<file path="config.mk">
export PLATFORM = asap7
export DESIGN_NAME = dds_addr_gen
export DESIGN_NICKNAME = d
export VERILOG_FILES = /design/src/rtl/dds_addr_gen.sv
export SDC_FILE = /design/constraint.sdc
export NUM_CORES = 1
export LEC_CHECK = 0
export BUFFER_PORTS_ARGS = -buffer_cell BUFx2_ASAP7_75t_R
export CORE_MARGIN = 2
export CORE_UTILIZATION = 40
export CORNER = BC
export DETAILED_ROUTE_END_ITERATION = 8
export REMOVE_ABC_BUFFERS = 1
export SYNTH_ARGS = -nofsm -noshare
export SYNTH_HDL_FRONTEND = slang
export SYNTH_SLANG_ARGS = --single-unit
</file>
<file path="constraint.sdc">
# times in ps, capacitances in fF
create_clock -name clk -period 820 [get_ports clk]
set_clock_uncertainty 10 [all_clocks]
set_input_delay 41 -clock clk [delete_from_list [all_inputs] [get_ports clk]]
set_output_delay 41 -clock clk [all_outputs]
set_load 1 [all_outputs]
</file>
<file path="src/rtl/dds_addr_gen.sv">
// dds_addr_gen: DDS phase accumulator that addresses a sine ROM and returns an aligned sample stream
// Ports: clk, rst_n (async active-low reset); en advances the phase and launches one ROM read;
//   ftw_wr/ftw load the frequency tuning word; pofs is the phase offset added to the address;
//   rom_ce_n/rom_addr drive the external ROM; rom_data is its read data one cycle later;
//   dout/dout_vld carry the captured sample; wrap pulses on accumulator overflow.
module dds_addr_gen #(
  parameter int AW = 8,
  parameter int DW = 16,
  parameter int PW = 24
) (
  input  logic          clk,
  input  logic          rst_n,
  input  logic          en,
  input  logic          ftw_wr,
  input  logic [PW-1:0] ftw,
  input  logic [AW-1:0] pofs,
  output logic          rom_ce_n,
  output logic [AW-1:0] rom_addr,
  input  logic [DW-1:0] rom_data,
  output logic [DW-1:0] dout,
  output logic          dout_vld,
  output logic          wrap
);
  logic [PW-1:0] acc_q, acc_d, ftw_act_q, ftw_act_d, ftw_pend_q, ftw_pend_d;
  logic [AW-1:0] addr_q, addr_d;
  logic [DW-1:0] dout_q, dout_d;
  logic          pend_q, pend_d, v1_q, v2_q, vld_q, wrap_q;
  logic [PW:0]   sum;
  logic          carry, apply;
  // A pending tuning word may only land where it keeps the phase continuous:
  // on a carry edge, or on any edge where the accumulator is idle.
  always_comb begin
    sum        = {1'b0, acc_q} + {1'b0, ftw_act_q};
    carry      = en & sum[PW];
    apply      = carry | ~en;
    acc_d      = en ? sum[PW-1:0] : acc_q;
    ftw_act_d  = (ftw_wr & apply) ? ftw : (pend_q & apply) ? ftw_pend_q : ftw_act_q;
    ftw_pend_d = (ftw_wr & ~apply) ? ftw : ftw_pend_q;
    pend_d     = ftw_wr ? ~apply : pend_q & ~apply;
    addr_d     = en ? acc_q[PW-1:PW-AW] + pofs : addr_q;
    dout_d     = v2_q ? rom_data : dout_q;
  end
  always_ff @(posedge clk or negedge rst_n) begin
    if (!rst_n) begin
      acc_q      <= '0;
      ftw_act_q  <= '0;
      ftw_pend_q <= '0;
      pend_q     <= 1'b0;
      addr_q     <= '0;
      v1_q       <= 1'b0;
      v2_q       <= 1'b0;
      dout_q     <= '0;
      vld_q      <= 1'b0;
      wrap_q     <= 1'b0;
    end else begin
      acc_q      <= acc_d;
      ftw_act_q  <= ftw_act_d;
      ftw_pend_q <= ftw_pend_d;
      pend_q     <= pend_d;
      addr_q     <= addr_d;
      v1_q       <= en;
      v2_q       <= v1_q;
      dout_q     <= dout_d;
      vld_q      <= v2_q;
      wrap_q     <= carry;
    end
  end
  assign rom_ce_n = ~v1_q;
  assign rom_addr = addr_q;
  assign dout     = dout_q;
  assign dout_vld = vld_q;
  assign wrap     = wrap_q;
endmodule

</file>
; ---- After elaboration in Yosys (flattened, before gate mapping)
; Index checks and enable logic that the tools add are counted.
[op_classes]
add_sub_neg = 2
mux = 3
n_bitwise = 9
n_reduce_logical = 1
[ops]
columns = cell, n
row1 = 2-to-1 mux 24 bit, 2
row2 = adder 24 x 24 -> 25 bit, 1
row3 = adder 8 bit, 1
row4 = AND 1 bit, 5
row5 = inverter 1 bit, 3
row6 = nonzero test 2 bit, 1
row7 = 2-to-1 mux 1 bit, 1
row8 = bitwise OR 1 bit, 1
[word_totals]
regBits = 101
out_inout_bits = 27

; ---- Logic depth before layout (Yosys ltp)
; Gate-level depths: netlist (run 1).
[depth]
depth_word = 6
depth_mapped = 12
depth_no_buf = 11

; ---- Worst setup path before layout (run 1)
; No wires, ideal clock.
[synth_timing]
kind = reg2reg
startpoint = reg ftw_act_q[1]
endpoint = reg ftw_pend_q[10]
arrival_time_ps = 262.7
required_time_ps = 794.4
path_slack_ps = 531.8
stages_incl_launch_ff = 13
path_buffers = 2
cell_sequence = DFFASRHQNx1 INVx1 FAx1 MAJx2 MAJx2 OAI21x1 AOI22x1 AO21x1 AO21x2 AND3x1 BUFx6f BUFx12f OAI22x1
[synth_via]
elab_chain_len = 5
[synth_lines]
columns = item, line_no
row1 = from (decl), 24  ; logic [PW-1:0] acc_q, acc_d, ftw_act_q, ftw_act_d, ftw_pend_q, ftw_pend_d;
row2 = from (signal assigned), 57  ; ftw_act_q <= ftw_act_d;
row3 = adder 24 x 24 -> 25 bit, 33  ; sum = {1'b0, acc_q} + {1'b0, ftw_act_q};
row4 = AND 1 bit, 34  ; carry = en & sum[PW];
row5 = bitwise OR 1 bit, 35  ; apply = carry | ~en;
row6 = inverter 1 bit, 38  ; ftw_pend_d = (ftw_wr & ~apply) ? ftw : ftw_pend_q;
row7 = AND 1 bit, 38
row8 = to (signal assigned), 58  ; ftw_pend_q <= ftw_pend_d;
row9 = to (decl), 24
; No other way between the ends.
; A chain may end at the register's enable or synchronous reset.

; ---- Worst setup path in the final report (run 1)
[layout_timing]
startpoint = reg ftw_act_q[13]
endpoint = reg ftw_act_q[23]
[layout_via]
elab_chain_len = 5
[layout_lines]
columns = item, line_no
row1 = adder 24 x 24 -> 25 bit *, 33
row2 = AND 1 bit *, 34
row3 = bitwise OR 1 bit *, 35
row4 = AND 1 bit, 37  ; ftw_act_d = (ftw_wr & apply) ? ftw : (pend_q & apply) ? ftw_pend_q : ftw_act_q;
row5 = 2-to-1 mux 24 bit / nonzero test 2 bit (equally long branches), n/a
; Every way passes the cells marked *; elsewhere a longest branch is shown, timed or not.

==> run_results.csv, run 1 <==
group,metric,value,unit
cells_and_area,final_cell_mix,"BUFx2, DFFASRHQNx1, TIEHIx1",
routing,drt_pass1_iterations,4,
routing,drcViolationCount,0,
floorplanning,die-area,379,µm²
grt,grt_pass1_wl,3020,µm
clock_network,clk_pin_slew,22,ps
sta,drv_slew,0,
status,outcome,"finished clean",
placement,portBuffers,78,
cells_and_area,final_nets,892,
worst_setup_path,cp_common_cell,"AOI22x1",
grt,grt_use_total,5.87,%
synthesis,avgSynthCellArea,0.149,µm²
floorplanning,die_height,19.5,µm
sta,fin_crit_sh,45.9,%
synthesis,synth_cells,641,
clock_network,cts_sinks,101,
worst_setup_path,cp_cell_sequence,"XOR2x1, AND4x2, AND5x1, AOI22x1, AO21x1, AO21x2, AOI22x1, OA22x2",
synthesis,ys_ff_latch,101,
synthesis,async_flop_share,100,%
worst_setup_path,endpoint_kind,"flop",
floorplanning,ioPinCount,79,
cells_and_area,final_common_cell,"BUFx2",
power_and_ir_drop,irDropWorstVdd,3.27,mV
job,max_cap_violations,0,
power_and_ir_drop,leakagePower,57.8,nW
grt,grt_remaining_overflow,0,
sta,period_needed,377,ps
routing,wl,1860,µm
placement,hpwlAfterDp,1370,µm
worst_setup_path,critPathSlowestCell,"AOI22x1",
clock_network,cts-root-buf,"BUFx4",
sta,tns,0,ps
routing,first_iter_violations,149,
worst_setup_path,crit_fanout,24,
clock_network,cts_tree,"done",
placement,place_area,106,µm²
sta,hold_violations,0,
grt,grt_pass1_vias,5964,
grt,grt_max_degree,62,
synthesis,yosysSeqAreaShare,40.0,%
worst_setup_path,start_kind,"flop",
sta,rsz0062_at_grt,"no",
clock_network,cts_setup_buffers,0,
worst_setup_path,cp_slowest_stage_delay,90,ps
sta,holdWs,3.25,ps
worst_setup_path,crit_start,"ftw_act_q[13]",
clock_network,clock_latency,50,ps
cells_and_area,design_area,111,µm²
cells_and_area,syn2layout_area_growth,15.6,%
routing,antenna_left,0,
synthesis,ys_types,43,
floorplanning,start_util,41.1,%
worst_hold_path,hold_class,"in -> reg",
floorplanning,num_rows,56,
worst_setup_path,rr_startpoint,"ftw_act_q[13]",
cells_and_area,diodes,0,
cells_and_area,final_layout_size_suffix_gt1_share,40.9,%
routing,viasPerCell,6.66,
clock_network,clockBufferDepth,2,
routing,route.vias.total,6348,
routing,wl_per_cell,1.95,µm
worst_setup_path,critPathRequiredTime,848,ps
clock_network,post_cts_resized,0,
clock_network,numCtsBuffers,9,
worst_setup_path,worst-path-buf-inv,0,
floorplanning,die_w,19.5,µm
worst_hold_path,min_from,"rom_data[5]",
clock_network,htree_levels,3,
sta,worst_pin_slew,222,ps
sta,slew_headroom,30.5,%
worst_setup_path,crit_type,"reg -> reg",
synthesis,synth_warnings,1,
synthesis,synth_area,95.7,µm²
power_and_ir_drop,p_per_area,12400,mW/mm²
worst_setup_path,cp_top_family,"compound AO/OA/AOI/OAI gates",
synthesis,synth-main-ff-cell,"DFFASRHQNx1",
placement,gp_congestion,0.537,
floorplanning,core,233,µm²
sta,max_freq,2660,MHz
sta,setup-violations-final,0,
worst_setup_path,arrival,405,ps
[per-stage QoR]
step                power (mW)  setup WS [ps]  util, %  cells
global placement          1.26            441     45.5    897
global route              1.43            429     47.5    953
detailed placement        1.27            439     45.5    897
CTS                       1.38            436     47.5    953
floorplan                 1.17            463        -    705
finish                    1.37            443     47.5    953
[worst reg2reg max path: stages (launching register included)]
cell	delay, ps
DFFASRHQNx1	69
XOR2x1	28
AND4x2	31
AND5x1	32
AOI22x1	16
AO21x1	24
AO21x2	26
AOI22x1	91
OA22x2	40
[state kept, by name, summed over array words and instances (netlist names)]
signal	count
acc_q	24
ftw_act_q	24
ftw_pend_q	24
dout	16
rom_addr	8
dout_vld	1
pend_q	1
v1_q	1
v2_q	1
wrap	1
[layout make-up]
cell class,instances,area (µm²)
clock buffer,12,1.40
clock inverter,4,0.554
fill,1159,122
inverter,57,2.49
multi-input combinational,446,51.4
sequential,101,38.3
tap,112,3.27
tie,101,4.42
timing repair buffer,120,8.78
[where the power goes]
part	switching, mW	leakage, nW	internal, mW
combinational	0.383	44.6	0.462
sequential	0.120	11.8	0.300
clock	0.0647	1.37	0.0449
[routing by layer]
| metal | track usage, % | vias to the layer above | wire length [µm] |
|---|---|---|---|
| M1 | - | 2432 | - |
| M7 | 0 | - | 0 |
| M5 | 1.57 | 0 | 43 |
| M2 | 15.4 | 3605 | 855 |
| M3 | 10.7 | 281 | 834 |
| M4 | 1.10 | 30 | 123 |
| M6 | 0 | 0 | 0 |
[worst paths after layout]
check	cells past startpoint	end	slack, ps
setup / recovery	8	ftw_act_q[23]	443
hold / removal	3	dout[5]	3
setup reg to reg	8	ftw_act_q[23]	443
hold reg to reg	1	v2_q	24
max in group asynchronous	2	acc_q[9]	673
min in group asynchronous	1	ftw_pend_q[22]	13
[what timing repair did]
item,CTS,global route
endpoints found under the setup margin,0,0
hold endpoints to repair,40,0
hold buffers,40,0
[cells by family after synthesis]
| family | count (synthesis) | synth area share [%] |
|---|---|---|
| AND/OR/NAND/NOR | 188 | 17.9 |
| AO/OA/AOI/OAI | 166 | 21.2 |
| flip-flops | 101 | 40.0 |
| buffers and inverters | 93 | 6.17 |
| XOR/XNOR | 59 | 9.91 |
| adder cells (fa/ha/maj) | 33 | 4.83 |
| other | 1 | 0.0457 |
[synth_stat cells (2+ instances only)]
master         n  area share [%]
FAx1           4            0.85
NAND2x1       78             7.1
BUFx6f         4            0.61
AND2x2        44             4.0
BUFx4f         2            0.24
OA21x2        48             5.1
NOR3x1         3            0.50
MAJx2         29             4.0
OA31x2         2            0.46
OAI22x1       47             7.2
BUFx3          2            0.18
AND5x1         3            0.37
OA211x2        5            0.61
XOR2x2        27             4.5
AOI22x1        5            0.76
AOI21x1        8            0.98
NOR2x1        17             1.6
OR2x2         13             1.2
OAI21x1       11             1.3
AND4x1         3            0.32
XNOR2x2       31             5.2
AOI211x1       6             1.1
OR4x1          4            0.43
BUFx2         26             2.0
BUFx12f        2            0.55
DFFASRHQNx1  101              40
OR3x1          6            0.55
OA22x2         3            0.46
AO21x1        26             2.4
AND3x1        12             1.1
INVx1         57             2.6
No activity file was read; power rests on OpenSTA's default activity.
==> inputs of run 2 (changes only) <==
==> constraint.sdc (replaced) <==
# times in ps, capacitances in fF
create_clock -name clk -period 333 [get_ports clk]
set_clock_uncertainty 10 [all_clocks]
set_input_delay 16.65 -clock clk [delete_from_list [all_inputs] [get_ports clk]]
set_output_delay 16.65 -clock clk [all_outputs]
set_load 1 [all_outputs]
==> run 2 against run 1 <==
Compared with the run above: non-clock buffer count up 131; worst setup slack worse by 430 ps; die area unchanged; maximum frequency grew 18%; critical path depth is 3 higher; sequential power rose by 140%; critical endpoint is now ftw_act_q[8]; largest cell class unchanged.
==> run_results.csv, run 2 (synthesis gave the netlist of run 1 again) <==
group,metric,value,unit
grt,grt_pass1_vias,6497,
power_and_ir_drop,irDropWorstVdd,7.16,mV
floorplanning,num_rows,56,
routing,drt_pass1_iterations,3,
routing,viasPerCell,6.35,
floorplanning,die_w,19.5,µm
worst_setup_path,crit_type,"reg -> reg",
sta,slew_headroom,48.8,%
grt,grt_pass1_wl,3260,µm
clock_network,post_cts_resized,0,
clock_network,clk_pin_slew,25,ps
job,max_cap_violations,0,
placement,place_area,107,µm²
clock_network,numCtsBuffers,9,
worst_setup_path,endpoint_kind,"flop",
routing,wl,1960,µm
sta,hold_violations,0,
cells_and_area,final_layout_size_suffix_gt1_share,48.9,%
status,outcome,"finished clean",
worst_setup_path,arrival,354,ps
sta,drv_slew,0,
clock_network,cts_sinks,101,
grt,grt_use_total,6.34,%
worst_setup_path,critPathSlowestCell,"DFFASRHQNx1",
sta,fin_crit_sh,95.7,%
routing,drcViolationCount,0,
sta,setup-violations-final,0,
sta,worst_slack,14.3,ps
worst_setup_path,start_kind,"flop",
sta,tns,0,ps
worst_setup_path,rr_startpoint,"ftw_act_q[1]",
cells_and_area,design_area,121,µm²
worst_setup_path,reg2reg_depth,11,
worst_hold_path,hold_class,"in -> async",
routing,antenna_left,0,
worst_setup_path,cp_cell_sequence,"INVx1, FAx1, MAJx2, MAJx2, OAI21x1, AOI22x1, AO21x1, AO21x2, AOI22x1, BUFx6f, OAI22x1",
cells_and_area,final_cell_mix,"BUFx2, DFFASRHQNx1, TIEHIx1",
cells_and_area,diodes,0,
placement,hpwlAfterDp,1410,µm
worst_setup_path,r2r_slack,14,ps
cells_and_area,syn2layout_area_growth,26.5,%
floorplanning,core,233,µm²
routing,wl_per_cell,1.80,µm
cells_and_area,reg_top3,"acc_q: 24 flops, ftw_act_q: 24 flops, ftw_pend_q: 24 flops",
sta,rsz0062_at_grt,"no",
worst_setup_path,cp_top_family,"compound AO/OA/AOI/OAI gates",
clock_network,clock_latency,51,ps
floorplanning,die-area,379,µm²
worst_setup_path,critPathRequiredTime,368,ps
power_and_ir_drop,leakagePower,65.0,nW
cells_and_area,post-route-util,52.0,%
routing,first_iter_violations,172,
worst_setup_path,cp_slowest_stage_delay,54,ps
clock_network,clockBufferDepth,2,
grt,grt_max_degree,42,
cells_and_area,final_common_cell,"BUFx2",
clock_network,cts-root-buf,"BUFx4",
worst_setup_path,reg2reg_to,"ftw_act_q[8]",
sta,worst_pin_slew,164,ps
routing,route.vias.total,6880,
power_and_ir_drop,p_per_area,28600,mW/mm²
power_and_ir_drop,p_total,3.46,mW
placement,portBuffers,78,
cells_and_area,final_nets,1023,
worst_setup_path,crit_fanout,19,
sta,max_freq,3140,MHz
clock_network,htree_levels,3,
worst_setup_path,worst-path-buf-inv,2,
grt,grt_remaining_overflow,0,
floorplanning,die_height,19.5,µm
sta,period_needed,319,ps
clock_network,cts_tree,"done",
placement,place_ws,20.3,ps
placement,gp_congestion,0.522,
floorplanning,ioPinCount,79,
floorplanning,start_util,41.1,%
==> run 2: per-layer routing <==
| metal | vias to the layer above | wire (µm) | GRT usage (%) |
|---|---|---|---|
| M7 | - | 0 | 0 |
| M4 | 31 | 134 | 1.24 |
| M2 | 3842 | 871 | 16.0 |
| M1 | 2693 | - | - |
| M5 | 0 | 40 | 1.61 |
| M3 | 314 | 910 | 12.0 |
| M6 | 0 | 0 | 0 |
==> run 2: worst register-to-register path: cells and delay by family (launching register included) <==
kind	cells	stage delay (ps)
flip-flops	1	54
buffers and inverters	2	45
AO/OA/AOI/OAI	6	131
adder cells (fa/ha/maj)	3	72
==> run 2: where the power goes <==
group,leakage [nW],internal [mW],switching [mW]
sequential,11.8,0.737,0.259
clock,1.31,0.0854,0.179
combinational,51.9,1.20,1.00
==> run 2: worst max path at each step <==
| stage | end | cells after the start | start |
|---|---|---|---|
| after floorplan | ftw_act_q[21] | 8 | ftw_act_q[13] |
| after global placement | ftw_act_q[3] | 11 | ftw_act_q[1] |
| after detailed placement | ftw_act_q[3] | 11 | ftw_act_q[1] |
| after CTS | ftw_act_q[8] | 11 | ftw_act_q[1] |
| after global routing | ftw_act_q[8] | 11 | ftw_act_q[1] |
| final | ftw_act_q[8] | 11 | ftw_act_q[1] |
==> run 2: per-stage QoR <==
stage | hold WS, ps | std cells
3_5_place_dp | 21.3 | 914
2_1_floorplan | -10.3 | 705
3_3_place_gp | 21.4 | 914
4_1_cts | 0.343 | 1083
5_1_grt | 0.196 | 1084
6_report | 1.49 | 1084
==> run 2: cell type report <==
cell class / count / area, µm²
clock buffers: 9 / 0.919
clock inverters: 7 / 1.41
fillers: 1207 / 112
inverters: 57 / 2.49
multi-input cells: 446 / 51.4
flip-flops and latches: 101 / 38.3
well taps: 112 / 3.27
tie cells: 101 / 4.42
repair buffers: 251 / 18.8
==> run 2: timing repair <==
item                      CTS  global route
hold buffers              153             1
setup buffers               0             0
hold endpoints to repair  120             1
==> inputs of run 3 (changes only) <==
--- a/config.mk
+++ b/config.mk
@@ -7,9 +7,10 @@
 export LEC_CHECK = 0
 export BUFFER_PORTS_ARGS = -buffer_cell BUFx2_ASAP7_75t_R
 export CORE_MARGIN = 2
-export CORE_UTILIZATION = 40
+export CORE_UTILIZATION = 47
 export CORNER = BC
 export DETAILED_ROUTE_END_ITERATION = 8
+export PLACE_DENSITY = 0.7
 export REMOVE_ABC_BUFFERS = 1
 export SYNTH_ARGS = -nofsm -noshare
 export SYNTH_HDL_FRONTEND = slang
==> run 3 against run 2 <==
Compared with the run above: critical path depth unchanged; global-route usage increased by 0.52 points; cell area decreased by 2.0%; via count increased by 1.1%; clock power increased by 10%; worst hold slack improved by 0.68 ps; register-to-register slack about the same; sequential share of layout area increased by 0.64 points; sequential cell count unchanged; critical path type unchanged; critical endpoint is now ftw_pend_q[6].
==> run_results.csv, run 3 (synthesis gave the netlist of run 1 again) <==
group,metric,value,unit
status,outcome,"finished clean",
worst_hold_path,min_from,"pofs[3]",
sta,worst_slack,12.9,ps
routing,first_iter_violations,144,
cells_and_area,syn2layout_area_growth,24.0,%
sta,period_needed,320,ps
worst_setup_path,rr_startpoint,"ftw_act_q[1]",
clock_network,numCtsBuffers,9,
floorplanning,ioPinCount,79,
grt,grt_pass1_vias,6304,
routing,wl_m3,891,µm
floorplanning,die-area,334,µm²
floorplanning,num_rows,52,
power_and_ir_drop,irDropWorstVdd,7.90,mV
worst_setup_path,crit_end,"ftw_pend_q[6]",
placement,portBuffers,78,
sta,worst_pin_slew,178,ps
worst_setup_path,crit_type,"reg -> reg",
worst_setup_path,arrival,346,ps
routing,antenna_left,0,
worst_setup_path,start_kind,"flop",
power_and_ir_drop,leakagePower,64.2,nW
sta,rsz0062_at_grt,"no",
clock_network,cts_setup_buffers,0,
cells_and_area,final_layout_size_suffix_gt1_share,47.6,%
cells_and_area,final_common_cell,"BUFx2",
worst_setup_path,reg2reg_depth,11,
power_and_ir_drop,p_total,3.48,mW
routing,wl_per_cell,1.79,µm
worst_hold_path,hold_class,"in -> reg",
clock_network,htree_levels,3,
worst_setup_path,endpoint_kind,"flop",
worst_setup_path,crit_start,"ftw_act_q[1]",
clock_network,hold_buffers,132,
power_and_ir_drop,p_sw,1.42,mW
sta,drv_slew,0,
routing,route.vias.total,6953,
routing,drcViolationCount,0,
worst_setup_path,critPathRequiredTime,359,ps
sta,hold_violations,0,
routing,wl,1890,µm
sta,setup-violations-final,0,
power_and_ir_drop,p_int,2.06,mW
floorplanning,die_w,18.3,µm
grt,grt_use_total,6.86,%
placement,hpwlAfterDp,1370,µm
cells_and_area,final_cell_mix,"BUFx2, DFFASRHQNx1, TIEHIx1",
grt,grt_max_degree,102,
power_and_ir_drop,p_per_area,29300,mW/mm²
routing,drt_pass1_iterations,3,
clock_network,clockBufferDepth,2,
power_and_ir_drop,seqPwrFrac,28.8,%
clock_network,clock_latency,49,ps
sta,fin_crit_sh,96.1,%
clock_network,clk_pin_slew,22,ps
job,max_cap_violations,0,
worst_setup_path,crit_fanout,24,
floorplanning,die_height,18.3,µm
power_and_ir_drop,clockPowerShare,8.4,%
placement,gp_congestion,0.545,
grt,grt_pass1_wl,3130,µm
sta,slew_headroom,44.3,%
worst_setup_path,reg2reg_to,"ftw_pend_q[6]",
sta,max_freq,3120,MHz
routing,viasPerCell,6.61,
routing,wl_m2,819,µm
floorplanning,core,199,µm²
worst_setup_path,r2r_slack,13,ps
cells_and_area,diodes,0,
clock_network,cts_sinks,101,
routing,wl_m4,138,µm
clock_network,cts_tree,"done",
power_and_ir_drop,p_sw_share,40.7,%
cells_and_area,final_nets,999,
grt,grt_remaining_overflow,0,
clock_network,post_cts_resized,0,
clock_network,cts-root-buf,"BUFx4",
power_and_ir_drop,p_comb_share,62.8,%
floorplanning,start_util,48.0,%
cells_and_area,reg_top3,"acc_q: 24 flops, ftw_act_q: 24 flops, ftw_pend_q: 24 flops",
placement,place_ws,22.7,ps
==> run 3: cell types whose count changed in the layout (fill, tap and decap cells not counted), sizes merged <==
cell     delta
CKINVDC     -3
INV         -1
BUF        -20
==> run 3: power groups by stage <==
stage	combinational [mW]	clock (mW)	sequential, mW
finish	2.18	0.291	1.00
global route	2.27	0.308	1.02
CTS	2.19	0.294	1.00
detailed placement	2.15	0	1.02
global placement	2.12	0	1.01
floorplan	1.87	0	1.01
==> run 3: per-stage QoR <==
step	cells	TNS (ps)	hold WS (ps)	area, µm²	utilization [%]
3_5_place_dp	903	0	21.3	107	53.7
4_1_cts	1051	0	0.0273	119	59.5
5_1_grt	1052	0	0.201	119	59.5
6_report	1052	0	2.17	119	59.5
3_3_place_gp	903	0	21.5	107	53.7
2_1_floorplan	705	-440	-10.3	96.6	-
==> run 3: worst max-delay path, stage by stage, from the launching register on <==
cell	delay (ps)
DFFASRHQNx1	54
INVx1	17
FAx1	24
MAJx2	25
MAJx2	23
OAI21x1	12
AOI22x1	17
AO21x1	23
AO21x2	25
AND3x1	17
BUFx6f	20
OAI22x1	18
==> run 3: how the worst min path moves through the flow <==
stage	endpoint	slack (ps)	cells past startpoint
floorplan	acc_q[0]	-10	0
global placement	dout[8]	21	2
detailed placement	dout[4]	21	2
CTS	rom_addr[3]	0.03	5
global route	rom_addr[4]	0.2	4
finish	rom_addr[3]	2	5
==> run 3: routing by layer <==
layer  vias to the layer above  track usage [%]  part of all wire, %
M7                           -                0                    0
M6                           0                0                    0
M5                           0             1.57                  1.9
M4                          29             1.52                  7.3
M3                         358             12.9                   47
M2                        3921             17.6                   43
M1                        2645                -                    -
==> run 3: area by class of cell <==
class | instances | area (µm²)
clock buffer | 13 | 1.69
fill | 1008 | 80.7
sequential | 101 | 38.3
tap | 104 | 3.03
timing repair buffer | 227 | 17.0
tie | 101 | 4.42
multi-input combinational | 446 | 51.4
inverter | 57 | 2.49
clock inverter | 3 | 0.277
